$ cat config.mk
export PLATFORM = ihp-sg13g2
export DESIGN_NAME = vc_read_arbiter
export DESIGN_NICKNAME = d
export VERILOG_FILES = /design/src/rtl/vc_read_arbiter.sv
export SDC_FILE = /design/constraint.sdc
export NUM_CORES = 1
export LEC_CHECK = 0
export ABC_AREA = 1
export BUFFER_PORTS_ARGS = -buffer_cell sg13g2_buf_4
export CAP_MARGIN = 30
export CORE_MARGIN = 24
export CORE_UTILIZATION = 47
export DETAILED_ROUTE_END_ITERATION = 8
export GPL_TIMING_DRIVEN = 0
export HOLD_SLACK_MARGIN = 0.12
export PLACE_DENSITY_LB_ADDON = 0.3
export SKIP_CTS_REPAIR_TIMING = 1
export SYNTH_ARGS = -nofsm -noshare
export SYNTH_HDL_FRONTEND = slang
export SYNTH_SLANG_ARGS = --single-unit
$ cat constraint.sdc
create_clock -name clk -period 1.4 [get_ports clk]
set_input_delay 0 -clock clk [delete_from_list [all_inputs] [get_ports clk]]
set_output_delay 0 -clock clk [all_outputs]
set_load 0.01 [all_outputs]
$ cat src/rtl/vc_read_arbiter.sv
// Packet-aware round-robin reader for VC_NUM virtual-channel buffers.
// It holds one VC until the packet's TAIL has gone out, and it only reads when a downstream credit is available.
module vc_read_arbiter #(
  parameter int unsigned VC_NUM    = 4,
  parameter int unsigned FLIT_SIZE = 8,
  parameter int unsigned CREDITS   = 8
) (
  input  logic                         clk,
  input  logic                         rst,
  input  logic [VC_NUM*FLIT_SIZE-1:0]  data_i,
  input  logic [VC_NUM-1:0]            empty_i,
  input  logic                         credit_i,
  output logic [VC_NUM-1:0]            read_o,
  output logic [FLIT_SIZE-1:0]         flit_o,
  output logic                         valid_o,
  output logic [$clog2(VC_NUM)-1:0]    grant_o,
  output logic [$clog2(CREDITS+1)-1:0] credit_cnt_o,
  output logic                         error_o
);

  localparam int unsigned VcW  = $clog2(VC_NUM);
  localparam int unsigned CntW = $clog2(CREDITS + 1);

  localparam logic [1:0] TypeHead = 2'b10;
  localparam logic [1:0] TypeBody = 2'b00;
  localparam logic [1:0] TypeTail = 2'b01;

  localparam logic [CntW-1:0] CntMax = CntW'(CREDITS);

  typedef enum logic [0:0] {StIdle, StLocked} state_e;

  state_e               r_state, w_state_next;
  logic [VcW-1:0]       r_rr_ptr, w_rr_ptr_next;
  logic [VcW-1:0]       r_lock_vc, w_lock_vc_next;
  logic [CntW-1:0]      r_credit_cnt, w_credit_cnt_next;
  logic                 r_error, w_error_next;
  logic                 r_valid;
  logic [FLIT_SIZE-1:0] r_flit, w_flit_next;
  logic [VcW-1:0]       r_grant;

  logic [VC_NUM-1:0]    w_eligible;
  logic                 w_idle_found;
  logic [VcW-1:0]       w_idle_sel;
  logic                 w_req;
  logic [VcW-1:0]       w_sel;
  logic                 w_has_credit;
  logic                 w_read;
  logic [FLIT_SIZE-1:0] w_sel_flit;
  logic [1:0]           w_sel_type;

  // Only a packet start (HEAD or HEADTAIL, i.e. type MSB set) may win arbitration.
  always_comb begin
    for (int k = 0; k < VC_NUM; k++) begin
      w_eligible[k] = ~empty_i[k] & data_i[k*FLIT_SIZE + FLIT_SIZE - 1];
    end
  end

  // Scanning downward lets the candidate closest to r_rr_ptr be written last and win.
  always_comb begin
    logic [VcW-1:0] w_idx;
    w_idle_found = 1'b0;
    w_idle_sel   = r_rr_ptr;
    w_idx        = '0;
    for (int i = VC_NUM - 1; i >= 0; i--) begin
      w_idx = r_rr_ptr + VcW'(i);
      if (w_eligible[w_idx]) begin
        w_idle_found = 1'b1;
        w_idle_sel   = w_idx;
      end
    end
  end

  always_comb begin
    if (r_state == StLocked) begin
      w_sel = r_lock_vc;
      w_req = ~empty_i[r_lock_vc];
    end else begin
      w_sel = w_idle_sel;
      w_req = w_idle_found;
    end
  end

  assign w_has_credit = (r_credit_cnt != '0);
  assign w_read       = rst & w_req & w_has_credit;
  assign w_sel_flit   = data_i[32'(w_sel) * FLIT_SIZE +: FLIT_SIZE];
  assign w_sel_type   = w_sel_flit[FLIT_SIZE-1 -: 2];

  always_comb begin
    read_o = '0;
    if (w_read) begin
      read_o[w_sel] = 1'b1;
    end
  end

  always_comb begin
    w_state_next   = r_state;
    w_rr_ptr_next  = r_rr_ptr;
    w_lock_vc_next = r_lock_vc;
    w_flit_next    = w_sel_flit;
    if (w_read) begin
      unique case (r_state)
        StIdle: begin
          if (w_sel_type == TypeHead) begin
            w_state_next   = StLocked;
            w_lock_vc_next = w_sel;
          end else begin
            w_rr_ptr_next = w_sel + VcW'(1);
          end
        end
        StLocked: begin
          // A stray packet start inside a packet is passed through as BODY.
          if (w_sel_type[1]) begin
            w_flit_next[FLIT_SIZE-1 -: 2] = TypeBody;
          end
          if (w_sel_type == TypeTail) begin
            w_state_next  = StIdle;
            w_rr_ptr_next = r_lock_vc + VcW'(1);
          end
        end
        default: ;
      endcase
    end
  end

  always_comb begin
    w_credit_cnt_next = r_credit_cnt;
    w_error_next      = r_error;
    if (w_read && !credit_i) begin
      w_credit_cnt_next = r_credit_cnt - CntW'(1);
    end else if (!w_read && credit_i) begin
      if (r_credit_cnt == CntMax) begin
        w_error_next = 1'b1;
      end else begin
        w_credit_cnt_next = r_credit_cnt + CntW'(1);
      end
    end
  end

  always_ff @(posedge clk) begin
    if (!rst) begin
      r_state      <= StIdle;
      r_rr_ptr     <= '0;
      r_lock_vc    <= '0;
      r_credit_cnt <= CntMax;
      r_error      <= 1'b0;
      r_valid      <= 1'b0;
      r_flit       <= '0;
      r_grant      <= '0;
    end else begin
      r_state      <= w_state_next;
      r_rr_ptr     <= w_rr_ptr_next;
      r_lock_vc    <= w_lock_vc_next;
      r_credit_cnt <= w_credit_cnt_next;
      r_error      <= w_error_next;
      r_valid      <= w_read;
      if (w_read) begin
        r_flit  <= w_flit_next;
        r_grant <= w_sel;
      end
    end
  end

  assign flit_o       = r_flit;
  assign valid_o      = r_valid;
  assign grant_o      = r_grant;
  assign credit_cnt_o = r_credit_cnt;
  assign error_o      = r_error;

endmodule

==> results of run 1 <==
[cell type report]
class / count / area share
repair buffers: 103 / 0.306
multi-input cells: 177 / 0.373
flip-flops and latches: 21 / 0.225
plain buffers: 4 / 0.0115
inverters: 21 / 0.0325
tie cells: 21 / 0.0333
clock inverters: 3 / 0.00356
clock buffers: 5 / 0.0158
[registers in the layout, indices dropped and copies added, names as in the netlist]
name / flops
flit_o: 8
credit_cnt_o: 4
grant_o: 2
r_lock_vc: 2
r_rr_ptr: 2
error_o: 1
r_state: 1
valid_o: 1
[cells by family (layout without fill, tap and decap cells)]
group                     after synthesis  count (layout)
and+or+nand+nor                       125             125
AOI/OAI and AO/OA                      47              47
buffers and inverters                  26             136
DFF                                    21              21
xor gates and xnor gates                5               5
other                                   1              21
[where the power goes]
part	internal (mW)	switching [mW]
registers	1.10	0.122
logic	0.946	1.20
clock network	0.138	0.137
total	2.18	1.46
[path summary, 6_finish.rpt]
| kind | depth (start not counted) | endpoint |
|---|---|---|
| max | 19 | r_rr_ptr[1] |
| min | 5 | flit_o[3] |
| max reg2reg | 19 | r_rr_ptr[1] |
| min reg2reg | 2 | flit_o[6] |
[through the flow]
stage / cell area [µm²] / setup slack, ns / std cells / TNS [ns]
2_1_floorplan: 3010 / -0.0375 / 245 / -0.129
3_3_place_gp: 3850 / -0.271 / 303 / -2.93
3_5_place_dp: 3890 / -0.575 / 308 / -8.79
4_1_cts: 3980 / -0.587 / 316 / -9.97
5_1_grt: 4580 / -0.483 / 355 / -8.01
6_report: 4580 / -0.357 / 355 / -4.85
[per-layer routing]
metal | up-vias | global-route usage | part of all wire
Metal3 | 89 | 0.112 | 0.43
Metal2 | 858 | 0.144 | 0.51
Metal5 | - | 0 | 0.00035
Metal4 | 2 | 0 | 0.062
Metal1 | 1009 | - | -
[synthesized netlist by cell type, types with 3 or more instances]
library cell,instances,area share
nand2_1,50,0.13
a21oi_1,30,0.095
nand3_1,24,0.076
dfrbpq_1,21,0.36
inv_1,19,0.036
nor2_1,17,0.043
nand2_2,11,0.042
o21ai_1,10,0.032
a221oi_1,6,0.030
nor2b_1,6,0.019
nand4_1,5,0.019
nand2b_1,3,0.0095
nor3_1,3,0.0095
xor2_1,3,0.015
[cell usage in the layout (no fill, tap or decap), drive strengths merged]
cell type,n
nand2,61
nand2b,5
o21ai,10
nand4,5
inv,24
dlygate4sd3,18
a221oi,6
nor2,19
xnor2,2
nand3,24
xor2,3
buf,94
nor2b,7
nor3,3
and2,1
a21oi,31
tiehi,21
dfrbpq,21
[critical path, delay by kind of cell, from the launching register on]
family	cells	cell delay [ns]
flip-flops	1	0.21
buffers and inverters	4	0.30
AND/OR/NAND/NOR	15	1.16
==> impl_metrics.toml, run 1 <==
[drt]
metal4_length_um = 536
wirelength_um = 8640
metal3WireLength_um = 3740
viasPerCell = 5.52
post-route-drc-count = 0
final_antenna_net_count = 0
drt-metal2-wl_um = 4370
drt_iter0_markers = 167
num_vias = 1958
dr.pass1.iters = 4
wl_per_cell_um = 24.3

[timing]
finalCriticalPeriod_ns = 1.76
rsz0062_at_grt = "yes"
hold_violations = 0
max_slew_margin = 0.899
finalCritPeriodShare = 1.25
worst_pin_slew_ns = 0.254
drv_slew = 0
timing.fmax_mhz = 569
fin_skew_ns = 0.00465
drv_fanout = 0
setup_viol = 21
fin_ws_ns = -0.357
hold_ws_ns = 0.116

[hold_path]
hold_start = "data_i[3]"
holdCritPathClass = "input pin to flip-flop"

[yosys]
synth_comb_area_leader = "simple AND/OR/NAND/NOR gates"
synth_simple_gate_area_frac = 0.371
synth_cell_types = 27
synth_xor_area_frac = 0.0254
synth-seq-area-share = 0.360
syn_area_um2 = 2860
postSynthCellCount = 225
synth.avg_cell_area_um2 = 12.7
synthMuxAreaShare = 0
ys_ff_latch = 21
synth_compound_area_frac = 0.162
synth_warnings = 1
dominantRegCellSynth = "dfrbpq_1"

[critical_path]
critPathArrivalTime_ns = 1.83
cpMostUsedCell = "nand2_2"
r2r_slack_ns = -0.36
path_cells = "buf_16 > inv_8 > nand3_1 > nand2_2 > nand2_2 > nand2_2 > nand2_2 > buf_1 > nand3_1 > nand3_1 > buf_4 > nand2_2 > nand3_1 > nand2_1 > nor2_2 > nor2b_2 > nand2_2 > nand2_2 > nor2b_2"
critPathKind = "flip-flop to flip-flop"
slowest_stage = "dfrbpq_2"
cp-end-kind = "flip-flop"
slowest_delay_ns = 0.21
worstReg2RegStart = "r_rr_ptr[0]"
crit_path_start_kind = "flip-flop"
startpoint = "r_rr_ptr[0]"
required_ns = 1.48
crit_path_max_fanout = 8

[global_routing]
grt_max_degree = 9
antenna_found_initial = 0
grt_pass1_vias = 1799
grt_use_total = 0.0631
grt_overflow_total = 0
grt_pass1_wl_um = 11100

[pwr]
power_leakage_nw = 110
power_density_nw_per_um2 = 794
peakVddDrop_v = 0.0159
power_mw = 3.64

[floorplan]
design.die.area_um2 = 15900
nWellTaps = 0
die_height_um = 126
placeableCoreArea_um2 = 5580
start_util = 0.512
num_rows = 19
dieWidth_um = 126
ios = 59

[layout]
fin_nets = 393
areaGrowthSynthToFinish_pct = 60.2
fill_cells = 205
antenna_cells = 0
regArea_um2 = 1030
utilization = 0.820
layout-drive-gt1-share = 0.352
multiInputGateArea_um2 = 1710

[clock_network]
h-tree-depth = 2
path_clk_slew_ns = 0.05
cts_tree = "done"
clock_path_buffers = 2
worstSkewPairLatency_ns = 0.19
numCtsBuffers = 5
cts_root_buf = "buf_4"
cts.sinks = 21

[outcome]
failed_checks = "negative setup slack"
status = "complete, but fails checks"

[place]
dp_hpwl_um = 6050
gp_congestion = 0.581
port_buffers = 58

[job]
cap_violations = 0
Note: power is estimated with default switching activity, not from simulation.
==> run 2: changes to the inputs <==
- ABC_AREA: 1 -> not set
==> run 2 against run 1 <==
Compared with the run above: the flow still finishes with violations (negative setup slack); via count shrank 18%; clock skew increased by 0.0035 ns; largest cell class unchanged; global-route usage shrank 0.31 points; critical path depth shrank 10; highest routed layer is now Metal4.
==> impl_metrics.toml, run 2 <==
[outcome]
status = "complete, but fails checks"
failed_checks = "negative setup slack"

[layout]
fill_cells = 234
stdcell_count = 285
areaGrowthSynthToFinish_pct = 53.3
fin_nets = 323
final_cell_mix = "buf_4 (65), tiehi (21), buf_1 (20), nand2_1 (18)"
antenna_cells = 0
layout-drive-gt1-share = 0.305
largest_reg_flops = 8
final_common_cell = "buf_4"

[floorplan]
die_height_um = 124
start_util = 0.499
design.die.area_um2 = 15300
nWellTaps = 0
placeableCoreArea_um2 = 5410
dieWidth_um = 124
num_rows = 19
ios = 59

[yosys]
yosysTopAreaCell = "dfrbpq_1"
synth_top_area_frac = 0.381
synth_warnings = 1
dominantRegCellSynth = "dfrbpq_1"
synthTopCellsByCount = "dfrbpq_1 (21), nand2_1 (19), a21oi_1 (16)"
yosys-top-cells-area = "dfrbpq_1 (38%), mux4_1 (11%), a21oi_1 (5.4%), nand2_1 (5.1%), o21ai_1 (4.4%)"
ys_ff_latch = 21
yosysMostFrequentCell = "dfrbpq_1"
synth.avg_cell_area_um2 = 15.6
postSynthCellCount = 173
synth-seq-area-share = 0.381
synth_cell_types = 31
syn_area_um2 = 2700

[hold_path]
holdCritPathClass = "input pin to flip-flop"
min_path_cells = 5
hold_start = "rst"
holdPathEnd = "flit_o[7]"

[place]
dp_hpwl_um = 5610
place_inst = 258
port_buffers = 58
place_ws_ns = -0.256
gp_congestion = 0.512

[timing]
timing.fmax_mhz = 697
setup_tns_ns = -0.123
setup_viol = 6
drv_slew = 0
drv_fanout = 0
finalCritPeriodShare = 1.02
max_slew_margin = 0.866
fin_skew_ns = 0.00813
finalCriticalPeriod_ns = 1.43
worst_pin_slew_ns = 0.336
rsz0062_at_grt = "yes"
fin_ws_ns = -0.0343
hold_violations = 0

[critical_path]
cpMostUsedCell = "buf_8"
cp-end-kind = "output port"
slowest_stage = "dfrbpq_2"
slowest_delay_ns = 0.22
crit_path_max_fanout = 8
critPathKind = "flip-flop to output port"
r2r_slack_ns = -0.03
timing.critical_path.buf_inv = 4
r2r_cells = 9
cp_num_cells = 9
critPathArrivalTime_ns = 1.43
path_cells = "mux2_1 > and2_1 > a221oi_1 > nand2_2 > inv_2 > buf_8 > buf_8 > and3_1 > buf_4"
worstReg2RegStart = "r_lock_vc[1]"
required_ns = 1.40
crit_path_start_kind = "flip-flop"
timing.rr.end = "r_rr_ptr[0]"
critical_path.top_delay_family = "simple AND/OR/NAND/NOR gates"

[global_routing]
grt_overflow_total = 0
grt_max_degree = 9
antenna_found_initial = 0
grt_pass1_vias = 1594
grt_use_total = 0.0600
grt_pass1_wl_um = 10400

[pwr]
pwr-share-clk = 0.135
seq_power_share = 0.481
sw_frac_of_total = 0.258
switchingPower_mw = 0.532
power_mw = 2.06
internal-power_mw = 1.53
power_leakage_nw = 114
power_frac_comb = 0.385
power_density_nw_per_um2 = 499
peakVddDrop_v = 0.00763

[clock_network]
clock_path_buffers = 2
worstSkewPairLatency_ns = 0.19
numCtsBuffers = 5
cts_root_buf = "buf_4"
cts_tree = "done"
cts.sinks = 21
path_clk_slew_ns = 0.05
h-tree-depth = 2

[drt]
wirelength_um = 7140
viasPerCell = 5.65
post-route-drc-count = 0
final_antenna_net_count = 0
dr.pass1.iters = 4
wl_per_cell_um = 25.1
num_vias = 1610
drt_iter0_markers = 141

[job]
cap_violations = 0
[run 2: cell types whose count changed after synthesis, sizes merged, moves of 4 or more]
cell   delta
nand2    -41
mux4      +8
nor2      -6
mux2      +6
nand3    -21
inv       -6
a21oi    -15
and3      +4
[run 2: cells by family (layout without fill, tap and decap cells)]
kind of cell / Yosys count / after routing / synth area share
buffers and inverters: 22 / 114 / 0.0517
multiplexers: 14 / 14 / 0.153
AND/OR/NAND/NOR: 73 / 73 / 0.249
flip-flops: 21 / 21 / 0.381
XOR/XNOR: 4 / 4 / 0.0215
AO/OA/AOI/OAI: 38 / 38 / 0.141
other: 1 / 21 / 0.00269
[run 2: power by group through the flow]
stage | registers (mW) | clock network (mW) | logic [mW]
after global placement | 0.991 | 0 | 0.655
final | 0.992 | 0.278 | 0.794
after global routing | 0.999 | 0.308 | 0.857
after detailed placement | 0.993 | 0 | 0.682
after CTS | 0.983 | 0.286 | 0.685
after floorplan | 0.995 | 0 | 0.407
[run 2: worst max-delay path by stage]
stage	slack, ns	end	start
after floorplan	0.11	r_rr_ptr[1]	r_lock_vc[1]
after global placement	-0.13	r_rr_ptr[1]	r_lock_vc[1]
after detailed placement	-0.26	r_rr_ptr[1]	r_state
after CTS	-0.44	read_o[2]	r_state
after global routing	-0.15	r_rr_ptr[0]	r_lock_vc[1]
final	-0.03	read_o[2]	r_lock_vc[1]
[run 2: worst reg2reg max path, stage by stage, from the launching register on]
cell      delay (ns)
dfrbpq_2        0.22
mux2_1          0.19
and2_1          0.09
a221oi_1        0.15
nand2_2         0.12
buf_1           0.11
nor4_2          0.16
buf_2           0.13
nand3_1         0.07
a21oi_1         0.07
[run 2: final cells by class]
cell class / count / area, µm² / area share
Sequential cell: 21 / 1040 / 0.250
Timing Repair Buffer: 85 / 1130 / 0.273
Clock inverter: 3 / 16.3 / 0.00395
Tie cell: 21 / 152 / 0.0368
Inverter: 15 / 83.5 / 0.0202
Buffer: 6 / 94.3 / 0.0228
Clock buffer: 5 / 72.6 / 0.0175
Multi-Input combinational cell: 129 / 1550 / 0.375
[run 2: metal layers]
metal | vias to the layer above | GRT usage | wire length, µm
Metal2 | 708 | 0.163 | 4060
Metal1 | 849 | - | -
Metal3 | 53 | 0.0839 | 2700
Metal4 | 0 | 0.00269 | 391
Metal5 | - | 0 | 0
[run 2: stage by stage]
| stage | util | cell area, µm² | hold WS (ns) |
|---|---|---|---|
| floorplan | - | 2840 | 0.0654 |
| global placement | 0.681 | 3690 | 0.163 |
| detailed placement | 0.691 | 3740 | 0.164 |
| CTS | 0.707 | 3830 | -0.0458 |
| global route | 0.765 | 4140 | 0.151 |
| finish | 0.765 | 4140 | 0.132 |
==> run 3: changes to the inputs <==
- HOLD_SLACK_MARGIN: 0.12 -> 0.03
- SKIP_CTS_REPAIR_TIMING: 1 -> not set
- TNS_END_PERCENT: not set -> 20
==> run 3 against run 2 <==
Compared with the run above: combinational power up 6.4%; clock skew up 0.00082 ns; highest routed layer is now Metal5; wire length down 0.22%; critical path type is now flip-flop to flip-flop; clock-buffer cell count unchanged; non-clock buffer count up 1; the run still ends with negative setup slack unresolved; largest cell class unchanged; sequential cell count unchanged; die area unchanged.
==> impl_metrics.toml, run 3 (synthesis gave the netlist of run 2 again) <==
[pwr]
pwr-share-clk = 0.133
power_density_nw_per_um2 = 504
power_leakage_nw = 114
peakVddDrop_v = 0.00647
internal-power_mw = 1.57
sw_frac_of_total = 0.261
seq_power_share = 0.468
switchingPower_mw = 0.552
power_frac_comb = 0.399

[timing]
finalCritPeriodShare = 1.04
finalCriticalPeriod_ns = 1.46
drv_slew = 0
max_slew_margin = 0.846
hold_violations = 0
setup_viol = 5
fin_skew_ns = 0.00895
worst_pin_slew_ns = 0.387
rsz0062_at_grt = "yes"
drv_fanout = 0
hold_ws_ns = 0.0959
fin_ws_ns = -0.0570
timing.fmax_mhz = 686

[place]
port_buffers = 58
gp_congestion = 0.512
dp_hpwl_um = 5610

[layout]
areaGrowthSynthToFinish_pct = 55.6
multiInputGateArea_um2 = 1580
final_common_cell = "buf_4"
antenna_cells = 0
layout-drive-gt1-share = 0.343
fin_nets = 324
regArea_um2 = 1040
largest_reg_flops = 8
utilization = 0.776
final_cell_mix = "buf_4 (66), tiehi (21), buf_1 (19), nand2_1 (18), dfrbpq_1 (17)"
fill_cells = 216

[hold_path]
holdCritPathClass = "input pin to flip-flop"

[drt]
wl_per_cell_um = 24.9
metal3WireLength_um = 2710
drt-metal2-wl_um = 4070
dr.pass1.iters = 4
post-route-drc-count = 0
num_vias = 1633
wirelength_um = 7130
viasPerCell = 5.71
drt_iter0_markers = 161
final_antenna_net_count = 0
metal4_length_um = 330

[global_routing]
antenna_found_initial = 0
grt_use_total = 0.0624
grt_overflow_total = 0
grt_pass1_wl_um = 10700
grt_max_degree = 9
grt_pass1_vias = 1636

[clock_network]
cts_root_buf = "buf_4"
h-tree-depth = 2
cts.sinks = 21
clock_path_buffers = 2
numCtsBuffers = 5
worstSkewPairLatency_ns = 0.20
path_clk_slew_ns = 0.05
cts_tree = "done"

[outcome]
status = "complete, but fails checks"
failed_checks = "negative setup slack"

[critical_path]
critPathKind = "flip-flop to flip-flop"
critPathArrivalTime_ns = 1.53
required_ns = 1.47
crit_path_start_kind = "flip-flop"
cp-end-kind = "flip-flop"
crit_path_max_fanout = 8

[floorplan]
start_util = 0.499
design.die.area_um2 = 15300
die_height_um = 124
nWellTaps = 0
placeableCoreArea_um2 = 5410
ios = 59
dieWidth_um = 124
num_rows = 19

[job]
cap_violations = 0
-- run 3: final timing paths --
| kind | start | slack, ns | to | cells after the start |
|---|---|---|---|---|
| worst max-delay path | r_state | -0.06 | r_rr_ptr[0] | 9 |
| worst min-delay path | credit_i | 0.1 | error_o | 4 |
| worst max register to register | r_state | -0.06 | r_rr_ptr[0] | 9 |
| worst min register to register | flit_o[2] | 0.31 | flit_o[2] | 2 |
-- run 3: critical path: stages (launching register included) --
cell and delay [ns]:
dfrbpq_2 0.21, buf_8 0.09, and2_2 0.11, a221oi_1 0.23, nand2_2 0.14, buf_2 0.11, nor4_2 0.17, buf_2 0.13
nand3_1 0.07, a21oi_1 0.08
-- run 3: cell type report --
| cell class | count | share of cell area |
|---|---|---|
| clock inverters | 3 | 0.00389 |
| tie cells | 21 | 0.0363 |
| multi-input cells | 129 | 0.376 |
| inverters | 15 | 0.0216 |
| repair buffers | 86 | 0.275 |
| clock buffers | 5 | 0.0173 |
| plain buffers | 6 | 0.0237 |
| flip-flops and latches | 21 | 0.247 |
-- run 3: power by group through the flow --
stage | registers [mW] | logic, mW | clock network [mW]
floorplan | 0.995 | 0.407 | 0
global placement | 0.991 | 0.655 | 0
detailed placement | 0.993 | 0.682 | 0
CTS | 0.987 | 0.770 | 0.286
global route | 1.00 | 0.908 | 0.315
finish | 0.992 | 0.845 | 0.281
-- run 3: timing repair --
action                                  CTS  global route
setup buffers                            12             9
hold buffers                              1             0
gates resized for setup                  25            18
cloned                                    0             0
endpoints found under the setup margin   22            21
pin swaps                                 8             9
endpoints found under the hold margin     4             0
-- run 3: stage by stage --
stage	worst slack, ns	instance area (µm²)	setup TNS (ns)	instances	power, mW
6_report	-0.0570	4200	-0.161	286	2.12
5_1_grt	-0.146	4200	-1.35	286	2.22
4_1_cts	-0.0184	4050	-0.0557	278	2.04
3_5_place_dp	-0.256	3740	-3.46	258	1.68
3_3_place_gp	-0.128	3690	-0.466	251	1.65
2_1_floorplan	0.106	2840	0	193	1.40
-- run 3: layer usage --
metal   global-route usage  part of all wire  up-vias
Metal1                   -                 -      849
Metal2               0.171              0.57      736
Metal3              0.0862              0.38       46
Metal4             0.00329             0.046        2
Metal5                   0            0.0020        -
